**src/rtl/game_controller.sv**
```systemverilog
// Pong match sequencer: tracks scores from the ball stage's scored flags, paces
// serves off the frame tick and runs the IDLE/SERVE/PLAY/POINT/OVER match flow.
module game_controller #(
    parameter logic [7:0] START       = 8'd103,
    parameter logic [7:0] RESTART     = 8'd98,
    parameter int         WIN_SCORE   = 7,
    parameter int         SERVE_DELAY = 60,
    parameter int         SCORE_W     = 4
) (
    input  logic               i_CLK,
    input  logic               i_RST_N,
    input  logic               i_frame_tick,
    input  logic [7:0]         i_key_byte,
    input  logic               i_p1_scored,
    input  logic               i_p2_scored,
    output logic [2:0]         o_state,
    output logic               o_ball_run,
    output logic               o_ball_reset,
    output logic               o_serve_dir,
    output logic [SCORE_W-1:0] o_p1_score,
    output logic [SCORE_W-1:0] o_p2_score,
    output logic [1:0]         o_winner
);

    localparam int CNT_W = (SERVE_DELAY < 2) ? 1 : $clog2(SERVE_DELAY + 1);
    localparam logic [CNT_W-1:0]   CNT_LOAD = CNT_W'(SERVE_DELAY);
    localparam logic [SCORE_W-1:0] WIN      = SCORE_W'(WIN_SCORE);

    typedef enum logic [2:0] {
        S_IDLE  = 3'd0,
        S_SERVE = 3'd1,
        S_PLAY  = 3'd2,
        S_POINT = 3'd3,
        S_OVER  = 3'd4
    } state_e;

    state_e             state_q, state_d;
    logic [CNT_W-1:0]   cnt_q, cnt_d;
    logic               p1_prev_q, p2_prev_q;
    logic               run_q, run_d;
    logic               bres_q, bres_d;
    logic               dir_q, dir_d;
    logic [SCORE_W-1:0] p1s_q, p1s_d;
    logic [SCORE_W-1:0] p2s_q, p2s_d;
    logic [1:0]         win_q, win_d;
    logic               p1_edge, p2_edge;

    // Flags from the ball stage are levels; only their rising edge is a point.
    assign p1_edge = i_p1_scored & ~p1_prev_q;
    assign p2_edge = i_p2_scored & ~p2_prev_q;

    always_comb begin
        state_d = state_q;
        cnt_d   = cnt_q;
        run_d   = 1'b0;
        bres_d  = 1'b0;
        dir_d   = dir_q;
        p1s_d   = p1s_q;
        p2s_d   = p2s_q;
        win_d   = win_q;

        if (i_key_byte == RESTART) begin
            state_d = S_IDLE;
            cnt_d   = '0;
            bres_d  = 1'b1;
            dir_d   = 1'b0;
            p1s_d   = '0;
            p2s_d   = '0;
            win_d   = 2'd0;
        end else begin
            case (state_q)
                S_IDLE: begin
                    if (i_key_byte == START) begin
                        state_d = S_SERVE;
                        cnt_d   = CNT_LOAD;
                        bres_d  = 1'b1;
                        dir_d   = 1'b0;
                    end
                end
                S_SERVE: begin
                    if (cnt_q == '0) begin
                        state_d = S_PLAY;
                        run_d   = 1'b1;
                    end else if (i_frame_tick) begin
                        cnt_d = cnt_q - 1'b1;
                    end
                end
                S_PLAY: begin
                    run_d = 1'b1;
                    if (p1_edge || p2_edge) begin
                        state_d = S_POINT;
                        run_d   = 1'b0;
                        bres_d  = 1'b1;
                        // A simultaneous double edge is a replay: no score, no serve change.
                        if (p1_edge && !p2_edge) begin
                            dir_d = 1'b0;
                            if (p1s_q < WIN) p1s_d = p1s_q + 1'b1;
                        end else if (p2_edge && !p1_edge) begin
                            dir_d = 1'b1;
                            if (p2s_q < WIN) p2s_d = p2s_q + 1'b1;
                        end
                    end
                end
                S_POINT: begin
                    if (p1s_q == WIN || p2s_q == WIN) begin
                        state_d = S_OVER;
                        win_d   = (p1s_q == WIN) ? 2'd1 : 2'd2;
                    end else begin
                        state_d = S_SERVE;
                        cnt_d   = CNT_LOAD;
                    end
                end
                S_OVER: begin
                    state_d = S_OVER;
                end
                default: begin
                    state_d = S_IDLE;
                end
            endcase
        end
    end

    always_ff @(posedge i_CLK) begin
        if (!i_RST_N) begin
            state_q   <= S_IDLE;
            cnt_q     <= '0;
            p1_prev_q <= 1'b0;
            p2_prev_q <= 1'b0;
            run_q     <= 1'b0;
            bres_q    <= 1'b0;
            dir_q     <= 1'b0;
            p1s_q     <= '0;
            p2s_q     <= '0;
            win_q     <= 2'd0;
        end else begin
            state_q   <= state_d;
            cnt_q     <= cnt_d;
            p1_prev_q <= i_p1_scored;
            p2_prev_q <= i_p2_scored;
            run_q     <= run_d;
            bres_q    <= bres_d;
            dir_q     <= dir_d;
            p1s_q     <= p1s_d;
            p2s_q     <= p2s_d;
            win_q     <= win_d;
        end
    end

    assign o_state      = state_q;
    assign o_ball_run   = run_q;
    assign o_ball_reset = bres_q;
    assign o_serve_dir  = dir_q;
    assign o_p1_score   = p1s_q;
    assign o_p2_score   = p2s_q;
    assign o_winner     = win_q;

endmodule

```
**config.mk**
```make
export PLATFORM = ihp-sg13g2
export DESIGN_NAME = game_controller
export DESIGN_NICKNAME = d
export VERILOG_FILES = /design/src/rtl/game_controller.sv
export SDC_FILE = /design/constraint.sdc
export NUM_CORES = 1
export LEC_CHECK = 0
export BUFFER_PORTS_ARGS = -buffer_cell sg13g2_buf_4
export CAP_MARGIN = 10
export CORE_UTILIZATION = 49
export DETAILED_ROUTE_END_ITERATION = 6
export PLACE_DENSITY = 0.8
export SLEW_MARGIN = 20
export SYNTH_ARGS = -nofsm -noshare
export SYNTH_HDL_FRONTEND = slang
export SYNTH_SLANG_ARGS = --single-unit
```
**constraint.sdc**
```tcl
create_clock -name i_CLK -period 1.15 [get_ports i_CLK]
set_input_delay 0.115 -clock i_CLK [delete_from_list [all_inputs] [get_ports i_CLK]]
set_output_delay 0.115 -clock i_CLK [all_outputs]
set_load 0.005 [all_outputs]
```
# Word level (Yosys, flattened, before mapping)
# Index checks and enable logic that the tools add are counted.
[totals]
register_bits = 24
input_bits = 13
elab_cells = 76
[classes]
n_addsub = 3
n_lt_le_gt_ge = 2
n_eq_ne = 15
n_mux = 23
bitwise = 6
n_reduce_logical = 17
[ops]
columns = ["cell", "count"]
rows = [
  ["$mux 6", 4],
  ["$pmux 6 s3", 1],
  ["$eq 8x7->1 const B", 2],
  ["$pmux 3 s5", 1],
  ["$mux 3", 4],
  ["$ne 2x2->1 const B", 6],
  ["$reduce_and 5->1", 2],
  ["$mux 1", 9],
  ["$add 4x1->4 const B", 2],
  ["$eq 4x3->1 const B", 2],
  ["$lt 4x3->1 const B", 2],
  ["$reduce_and 4->1", 2],
  ["$eq 3x2->1 const B", 2],
  ["$logic_not 6->1", 1],
  ["$pmux 1 s2", 3],
  ["$sub 6x1->6 const B", 1],
  ["$not 1->1", 4],
  ["$eq 3x1->1 const B", 1],
  ["$eq 3x3->1 const B", 1],
  ["$logic_not 3->1", 1],
  ["$ne 3x3->1 const B", 1],
  ["$reduce_and 3->1", 1],
  ["$reduce_bool 3->1", 1],
  ["$and 1x1->1", 2],
  ["7 further kinds", 10],
]

# Longest topological paths before layout
# Gate-level depths: netlist (run 1).
[logic_depth]
ltp_word = 8
ltp_mapped = 8
ltp_nobuf = 6

# Worst setup path before layout (run 1)
# Ideal clock, no wire load.
[synth_path]
path_type = "input -> register"
start = "input port i_key_byte[6]"
end = "register cnt_q[0]"
setup_ps = 121
arrival_ps = 992
required_ps = 1029
setup_slack_ps = 37
stages = 7
n_path_buf = 1
path_cell_list = "nor2b_2 > nand4_1 > o21ai_1 > nand3_1 > buf_4 > or4_1 > a21oi_2"
[synth_between]
elab_chain_cells = 3
word_cells_on_any_way = 5
[synth_lines]
columns = ["element", "line", "source"]
rows = [
  ["from (decl)", "13", "input logic [7:0] i_key_byte,"],
  ["$eq 8x7->1", "73", "if (i_key_byte == START) begin"],
  ["$ne 2x2->1 (no source line)", "n/a", ""],
  ["$reduce_and 5->1 (no source line)", "n/a", ""],
  ["to (signal assigned)", "137", "cnt_q <= cnt_d;"],
  ["to (decl)", "38", "logic [CNT_W-1:0] cnt_q, cnt_d;"],
]
# Parallel ways exist; a longest one is shown, timed or not.
# A chain may end at the register's enable or synchronous reset.

# Worst setup path after layout (run 1)
[layout_path]
start = "register p1s_q[0], in the netlist o_p1_score[0]"
end = "register cnt_q[5]"
[layout_between]
elab_chain_cells = 4
[layout_lines]
columns = ["element", "line", "source"]
rows = [
  ["from (decl)", "43", "logic [SCORE_W-1:0] p1s_q, p1s_d;"],
  ["from (signal assigned)", "143", "p1s_q <= p1s_d;"],
  ["$eq 4x3->1", "105", "if (p1s_q == WIN || p2s_q == WIN) begin"],
  ["$logic_or 1x1->1", "105", ""],
  ["$ne 2x2->1 (no source line)", "n/a", ""],
  ["$reduce_and 5->1 (no source line)", "n/a", ""],
]
# No other way between the ends.

==> run summary, run 1 <==
Status -> completed
Antenna cells -> 0
Synth Instances -> 148
Vias -> 1279
Worst setup margin -> 31.96 ps
Hold Path Origin -> i_p2_scored
CTS H-tree depth -> 2
Max_cap viols -> 0
Vias/cell -> 5.489
Clock Tree Root -> buf_2
Max-fanout violation count -> 0
Port Buffer Count -> 28
Row cnt -> 17
CP Capture Type -> flip-flop
Vias in the first global route -> 1220
RR Startpoint -> o_p1_score[0]
Area share of the largest cell type after synthesis -> 0.5031
Largest family of logic cells by synthesized area -> simple AND/OR/NAND/NOR gates
Slowest CP cell -> dfrbpq_1
Hold Path Depth -> 2
Area of the core -> 4411 µm²
R2R Setup Slk -> 30 ps
Synth area leaders -> dfrbpq_1 50%, nor2_1 5.9%, a21oi_1 4.3%
Die Ht -> 104.1 µm
Setup WS pre-CTS -> -116.6 ps
N_taps -> 0
Slew HR -> 0.9066
Lkg Pwr -> 96.44 nW
CTS max path bufs -> 2
Mux cell area share after synthesis -> 0.007764
Final Hold Vio Count -> 0
Die Span X -> 104.1 µm
Clock sinks -> 24
Die area -> 10830 µm²
DRC -> 0
RSZ-0062 raised after global routing -> true
Netlist Area Pre-Place -> 2337 µm²
DP Wirelength -> 3.761 mm
Worst Clk Skew -> 5.001 ps
FMAX -> 894.4 MHz
Antenna-violating nets left -> 0
Distinct cells, synth -> 30
Synthesis-stage register bit count -> 24
Initial antenna violation count -> 0
CP Class -> flip-flop to flip-flop
Startpoint types -> flip-flop
Clk slew on worst S/H paths -> 70 ps
Worst-margin pin slew -> 234.1 ps
Initial DRC count -> 81
Final Max Slew Viols -> 0
Post-synthesis xor/xnor area fraction -> 0.01242
Buffers and inverters on the worst path -> 1
Commonest non-fill, non-tap cell in the layout -> buf_1
Total track usage -> 0.06215
Simple-Gate Fraction of Synth Area -> 0.3106
Layout net count -> 248
TritonCTS clock tree -> built
CTS Buf Count -> 5
Compound-cell area share of the yosys netlist -> 0.1125
RR Endpoint -> cnt_q[5]
Syn Area/Cell -> 15.79 µm²
Setup violators final -> 0
GPL Wtd Cong -> 0.4913
Most frequent cells in the layout -> 31 x buf_1, 28 x buf_4, 24 x tiehi
Ys Warns -> 1
Kind of cell adding the most delay to the critical path -> simple AND/OR/NAND/NOR gates
Fin crit period -> 1118 ps
Drt pass-1 iters -> 4
Crit path largest cell delay -> 190 ps
Worst Path Max Fanout -> 7
Tcrit/Tclk final -> 0.9722
Register area share after synthesis -> 0.5031
Power, Total -> 0.001709 W
HP Class -> input port to flip-flop
Req. time, crit path -> 1230 ps
Placed Cells -> 220
Pwr Density -> 532.2 nW/µm²
Cell Count, Final, Fillers Out -> 233
Area Growth Syn to Fin -> 37.42%
Area leader, netlist -> dfrbpq_1
CTS Hold Bufs -> 0
Critical Path AT -> 1200 ps
Io pins -> 29
Total congestion overflow -> 0
Largest net degree at the start of global routing -> 9
Worst-skew pair later-pin latency -> 200 ps
Hold endpoint -> p2_prev_q
VDD IR max -> 18870 µV
R2R cell count -> 7
Initial Util -> 0.5298
DRT Wirelength -> 4.701 mm
Drt wl/cell -> 20.18 µm
Critical-path cell list -> nor2b_2, a22oi_1, or2_1, nand3_1, buf_2, o21ai_1, a21oi_1
Share of layout cells above drive strength 1 -> 0.2318
Fillers -> 195
First-pass GRT wire length -> 7.279 mm
==> cell usage after synthesis <==
cell / instances
xor2_1: 1
a21oi_1: 11
inv_1: 7
nand2_1: 10
and2_1: 6
nand3_1: 3
a221oi_1: 2
nor4_1: 3
buf_1: 1
nand4_1: 3
or3_1: 1
buf_4: 5
nor2b_1: 6
nor3_1: 8
or4_1: 1
nor2_1: 19
and3_1: 2
a21o_1: 2
nand2b_1: 10
tiehi: 1
or2_1: 4
nand3b_1: 3
a21oi_2: 1
nor2_2: 1
mux2_1: 1
o21ai_1: 8
xnor2_1: 1
dfrbpq_1: 24
a22oi_1: 2
nor2b_2: 1
==> state kept, by name (all words and copies together) (netlist names) <==
signal,count
p1_prev_q,1
o_p2_score,4
o_state,3
cnt_q,6
o_ball_run,1
o_p1_score,4
o_ball_reset,1
o_winner,2
p2_prev_q,1
o_serve_dir,1
==> metal layers <==
layer / track usage / wire length (µm) / vias to the layer above
Metal3: 0.08112 / 1717 / 47
Metal4: 0.004058 / 264 / 2
Metal2: 0.1767 / 2702 / 558
Metal1: - / - / 672
Metal5: 0 / 16 / -
==> final cells by class <==
cell class	instances	area (µm²)	area share
clock buffer	5	45.36	0.01412
inverter	7	38.10	0.01186
multi-input combinational	110	1085	0.3379
sequential	24	1187	0.3695
tie	24	174.2	0.05424
timing repair buffer	63	682.2	0.2124
==> worst max-delay path by stage <==
stage,start,end,slack [ps],cells past startpoint
3_3_place_gp,i_key_byte[6],cnt_q[4],-40,8
5_1_grt,o_state[0],o_p2_score[1],-80,8
4_1_cts,o_p2_score[2],cnt_q[4],-4,7
2_1_floorplan,i_key_byte[6],cnt_q[0],40,7
3_5_place_dp,i_key_byte[6],cnt_q[5],-120,8
6_report,o_p1_score[0],cnt_q[5],30,7
==> report_power, final <==
group / switching (W) / total [W] / internal (W)
clock: 0.000167 / 0.000254 / 0.0000872
sequential: 0.0000204 / 0.00119 / 0.00117
combinational: 0.000138 / 0.000265 / 0.000127
==> timing repair <==
| action | CTS | global route |
|---|---|---|
| cloned | 0 | 0 |
| gates resized for setup | 6 | 10 |
| setup buffers | 0 | 8 |
| endpoints found under the hold margin | 0 | 0 |
| setup endpoints to repair | 7 | 11 |
| pin swaps | 0 | 11 |
==> through the flow <==
step           hold slack (ps)  utilization  area (µm²)  TNS, ps
2_1_floorplan            199.6            -        2504        0
3_3_place_gp             272.6       0.6903        3045   -126.8
3_5_place_dp             275.7       0.6903        3045   -510.6
4_1_cts                  48.63       0.7075        3121   -3.759
5_1_grt                  32.47       0.7281        3211   -403.7
6_report                 62.24       0.7281        3211        0
==> logic make-up after synthesis <==
kind of cell           after synthesis
other                                1
XOR/XNOR                             2
multiplexers                         1
flip-flops                          24
AO/OA/AOI/OAI                       26
buffers and inverters               13
AND/OR/NAND/NOR                     81
(Power assumes the default switching activity.)
==> run 2, diff against run 1 <==
==> constraint.sdc (replaced) <==
create_clock -name i_CLK -period 1.15 [get_ports i_CLK]
set_input_delay 0.115 -clock i_CLK [delete_from_list [all_inputs] [get_ports i_CLK]]
set_output_delay 0.115 -clock i_CLK [all_outputs]
set_load 0.1 [all_outputs]
==> run summary, run 2 (synthesis gave the netlist of run 1 again) <==
Initial Util -> 0.5298
Lkg Pwr -> 89.66 nW
N_taps -> 0
Critical Path AT -> 1280 ps
Clock sinks -> 24
Setup violators final -> 4
DRT Wirelength -> 4.657 mm
Buffers and inverters on the worst path -> 2
Critical path origin -> o_p1_score[0]
Req. time, crit path -> 1220 ps
GPL Wtd Cong -> 0.4804
Slew HR -> 0.9076
Status -> complete, but fails checks
Max_cap viols -> 0
Port Buffer Count -> 28
DP Wirelength -> 3.586 mm
Worst-skew pair later-pin latency -> 200 ps
Startpoint types -> flip-flop
CTS max path bufs -> 2
Metal2 WL -> 2.737 mm
Clk slew on worst S/H paths -> 70 ps
Final Hold Vio Count -> 0
Tcrit/Tclk final -> 1.045
Register name with the most flops -> cnt_q
Die area -> 10830 µm²
Register area -> 1196 µm²
RR Startpoint -> o_p1_score[0]
Pwr Density -> 546.6 nW/µm²
Slowest CP cell -> dfrbpq_2
Routed Metal4 length -> 212 µm
Hold Path Origin -> i_p2_scored
Area Growth Syn to Fin -> 38.98%
Critical path depth -> 8
Final Util -> 0.7363
Vias/cell -> 5.293
Worst Clk Skew -> 4.005 ps
Commonest non-fill, non-tap cell in the layout -> buf_1
Hold_ws -> 60.02 ps
Crit path largest cell delay -> 200 ps
Initial antenna violation count -> 0
Clock Tree Root -> buf_2
Flip-flop count of the largest register, all copies and words added -> 6
Worst Path Max Fanout -> 4
Layout net count -> 251
Share of layout cells above drive strength 1 -> 0.2385
Total track usage -> 0.06350
Failing checks -> negative setup slack
Vias -> 1265
DRC -> 0
VDD IR max -> 8006 µV
FMAX -> 831.8 MHz
Row cnt -> 17
Fin crit period -> 1202 ps
Io pins -> 29
Drt pass-1 iters -> 4
Drt wl/cell -> 19.49 µm
Top layer in use -> Metal4
Vias in the first global route -> 1231
HP Class -> input port to flip-flop
Die Span X -> 104.1 µm
Final Max Slew Viols -> 0
TritonCTS clock tree -> built
Max-fanout violation count -> 0
CP Class -> flip-flop to flip-flop
Kind of cell adding the most delay to the critical path -> simple AND/OR/NAND/NOR gates
Placed Cells -> 214
Fillers -> 221
Worst setup margin -> -52.26 ps
WL Metal3 -> 1.707 mm
CTS Buf Count -> 5
Power, Total -> 0.001775 W
Area of the multi-input gates -> 1078 µm²
Largest net degree at the start of global routing -> 9
Antenna cells -> 0
Antenna-violating nets left -> 0
Cell Count, Final, Fillers Out -> 239
Die Ht -> 104.1 µm
RSZ-0062 raised after global routing -> true
Worst-margin pin slew -> 231.7 ps
Most frequent cells in the layout -> 37 x buf_1, 29 x buf_4, 24 x tiehi
CTS H-tree depth -> 2
Area of the core -> 4411 µm²
Initial DRC count -> 118
First-pass GRT wire length -> 7.444 mm
R2R cell count -> 8
Critical-path cell list -> nor2b_2, a22oi_1, or2_1, nand3_1, buf_4, buf_1, o21ai_1, a21oi_1
Total congestion overflow -> 0
Hold Path Depth -> 2
CP Capture Type -> flip-flop
Setup WS pre-CTS -> -64.27 ps
[run 2: final timing paths]
kind	end	slack [ps]
min reg2reg	o_p1_score[3]	310
min	p2_prev_q	60
max reg2reg	cnt_q[1]	-50
max	cnt_q[1]	-50
[run 2: power by group]
part	total (W)	internal [W]	switching (W)
logic	0.000299	0.000129	0.000170
clock network	0.000287	0.000116	0.000171
registers	0.00119	0.00117	0.0000209
[run 2: routing by layer]
layer	track usage	up-vias
Metal5	0	-
Metal4	0.003156	0
Metal1	-	676
Metal2	0.1871	550
Metal3	0.07876	39
[run 2: area by class of cell]
cell class                      count  share of cell area
Sequential cell                    24              0.3682
Multi-Input combinational cell    110              0.3318
Timing Repair Buffer               66              0.2140
Tie cell                           24             0.05363
Clock buffer                        8             0.02067
Inverter                            7             0.01173
[run 2: repair_timing]
item	4_1_cts	5_1_grt
gates cloned	0	0
pin swaps	3	7
setup buffers	9	9
gates resized for setup	2	4
endpoints found under the setup margin	2	13
hold buffers	0	0
[run 2: through the flow]
stage	setup TNS (ps)	cell area, µm²
final	-88.19	3248
after global routing	-855.6	3248
after CTS	0	3170
after detailed placement	-144.6	3025
after global placement	-42.22	3025
after floorplan	-196.6	2556
==> run 3, diff against run 2 <==
Settings changed: MAX_ROUTING_LAYER from default to Metal4.
==> run summary, run 3 (synthesis gave the netlist of run 1 again) <==
Status -> complete, but fails checks
Failing checks -> negative setup slack
Setup violators final -> 4
Slowest CP cell -> dfrbpq_2
Commonest non-fill, non-tap cell in the layout -> buf_1
Power, Total -> 0.001781 W
Die Span X -> 104.1 µm
GPL Wtd Cong -> 0.5943
Area Growth Syn to Fin -> 38.82%
Pwr Density -> 549.0 nW/µm²
Kind of cell adding the most delay to the critical path -> simple AND/OR/NAND/NOR gates
Total track usage -> 0.08870
Sw frac -> 0.2052
RSZ-0062 raised after global routing -> true
Total congestion overflow -> 0
CTS max path bufs -> 2
Final Util -> 0.7355
HP Class -> input port to flip-flop
CP Class -> flip-flop to flip-flop
Initial antenna violation count -> 0
CP Capture Type -> flip-flop
Largest net degree at the start of global routing -> 9
Antenna-violating nets left -> 0
Die area -> 10830 µm²
CTS Hold Bufs -> 0
Initial Util -> 0.5298
Vias/cell -> 5.336
Final Max Slew Viols -> 0
Max-fanout violation count -> 0
Switching power -> 0.0003654 W
Buffers and inverters on the worst path -> 2
Io pins -> 29
Worst setup margin -> -69.14 ps
Drt wl/cell -> 19.52 µm
FMAX -> 820.3 MHz
Placed Cells -> 214
Tcrit/Tclk final -> 1.060
Max_cap viols -> 0
Clk slew on worst S/H paths -> 70 ps
N_taps -> 0
Vias -> 1270
Initial DRC count -> 106
Post-DP Area -> 3025 µm²
Final Hold Vio Count -> 0
Critical Path AT -> 1290 ps
Worst-skew pair later-pin latency -> 200 ps
Flip-flop count of the largest register, all copies and words added -> 6
DP Wirelength -> 3.586 mm
Antenna cells -> 0
Share of layout cells above drive strength 1 -> 0.2437
CTS H-tree depth -> 2
Fin crit period -> 1219 ps
P_int -> 0.001415 W
Port Buffer Count -> 28
Slew HR -> 0.9066
Req. time, crit path -> 1220 ps
Startpoint types -> flip-flop
TritonCTS clock tree -> built
Crit path largest cell delay -> 200 ps
Lkg Pwr -> 90.82 nW
Combinational fraction of design power -> 0.170
Worst-margin pin slew -> 234.1 ps
Clock power frac -> 0.162
Layout net count -> 250
Reg power frac -> 0.668
Row cnt -> 17
DRT Wirelength -> 4.646 mm
Register name with the most flops -> cnt_q
Vias in the first global route -> 1233
VDD IR max -> 6078 µV
First-pass GRT wire length -> 7.473 mm
Most frequent cells in the layout -> 36 x buf_1, 29 x buf_4, 24 x tiehi
Fillers -> 217
Cell Count, Final, Fillers Out -> 238
Final Cell Area -> 3244 µm²
Worst Path Max Fanout -> 4
Critical-path cell list -> and3_1, a22oi_1, or2_1, nand3_1, buf_4, buf_1, o21ai_1, a21oi_1
Drt pass-1 iters -> 4
CTS Buf Count -> 5
Die Ht -> 104.1 µm
Clock Tree Root -> buf_2
Hold_ws -> 57.90 ps
Worst Clk Skew -> 4.470 ps
DRC -> 0
Area of the core -> 4411 µm²
Clock sinks -> 24
-- run 3: cell type report --
type / instances / area [µm²] / area share
Tie cell: 24 / 174.2 / 0.05369
Inverter: 7 / 38.10 / 0.01174
Sequential cell: 24 / 1196 / 0.3686
Timing Repair Buffer: 65 / 687.7 / 0.2120
Clock buffer: 8 / 67.13 / 0.02069
Multi-Input combinational cell: 110 / 1081 / 0.3333
-- run 3: metrics by stage --
stage | setup TNS (ps) | setup WS [ps]
after floorplan | -196.6 | -54.35
after global placement | -42.22 | -24.52
after detailed placement | -144.6 | -64.27
after CTS | 0 | 2.773
after global routing | -858.1 | -137.9
final | -107.9 | -69.14
-- run 3: final timing paths --
kind         cells past startpoint  slack [ps]       endpoint     startpoint
max                              8         -70       cnt_q[1]  o_p2_score[2]
max reg2reg                      8         -70       cnt_q[1]  o_p2_score[2]
min reg2reg                      2         310  o_p1_score[3]  o_p1_score[3]
min                              2          60      p2_prev_q    i_p2_scored
-- run 3: metal layers --
layer / wire (µm) / vias to the layer above / track usage
Metal1: - / 674 / -
Metal3: 1691 / 45 / 0.07943
Metal4: 259 / 0 / 0.003156
Metal2: 2694 / 551 / 0.1867
Metal5: 0 / - / -
-- run 3: worst reg2reg max path, stage delays in order (launching register included) --
cell and delay, ps:
dfrbpq_2 200, and3_1 100, a22oi_1 110, or2_1 130, nand3_1 130, buf_4 120
buf_1 80, o21ai_1 120, a21oi_1 110
-- run 3: repair_timing --
item,4_1_cts,5_1_grt
setup buffers,9,8
pin swaps,3,7
gates resized for setup,2,5
setup endpoints to repair,2,14
endpoints found under the hold margin,0,0
-- run 3: power groups by stage --
stage                     Clock [W]  Combinational, W  Sequential (W)
after floorplan                   0          0.000164         0.00124
after global placement            0          0.000270         0.00121
after detailed placement          0          0.000277         0.00121
after CTS                  0.000303          0.000282         0.00119
after global routing       0.000345          0.000331         0.00119
final                      0.000288          0.000303         0.00119
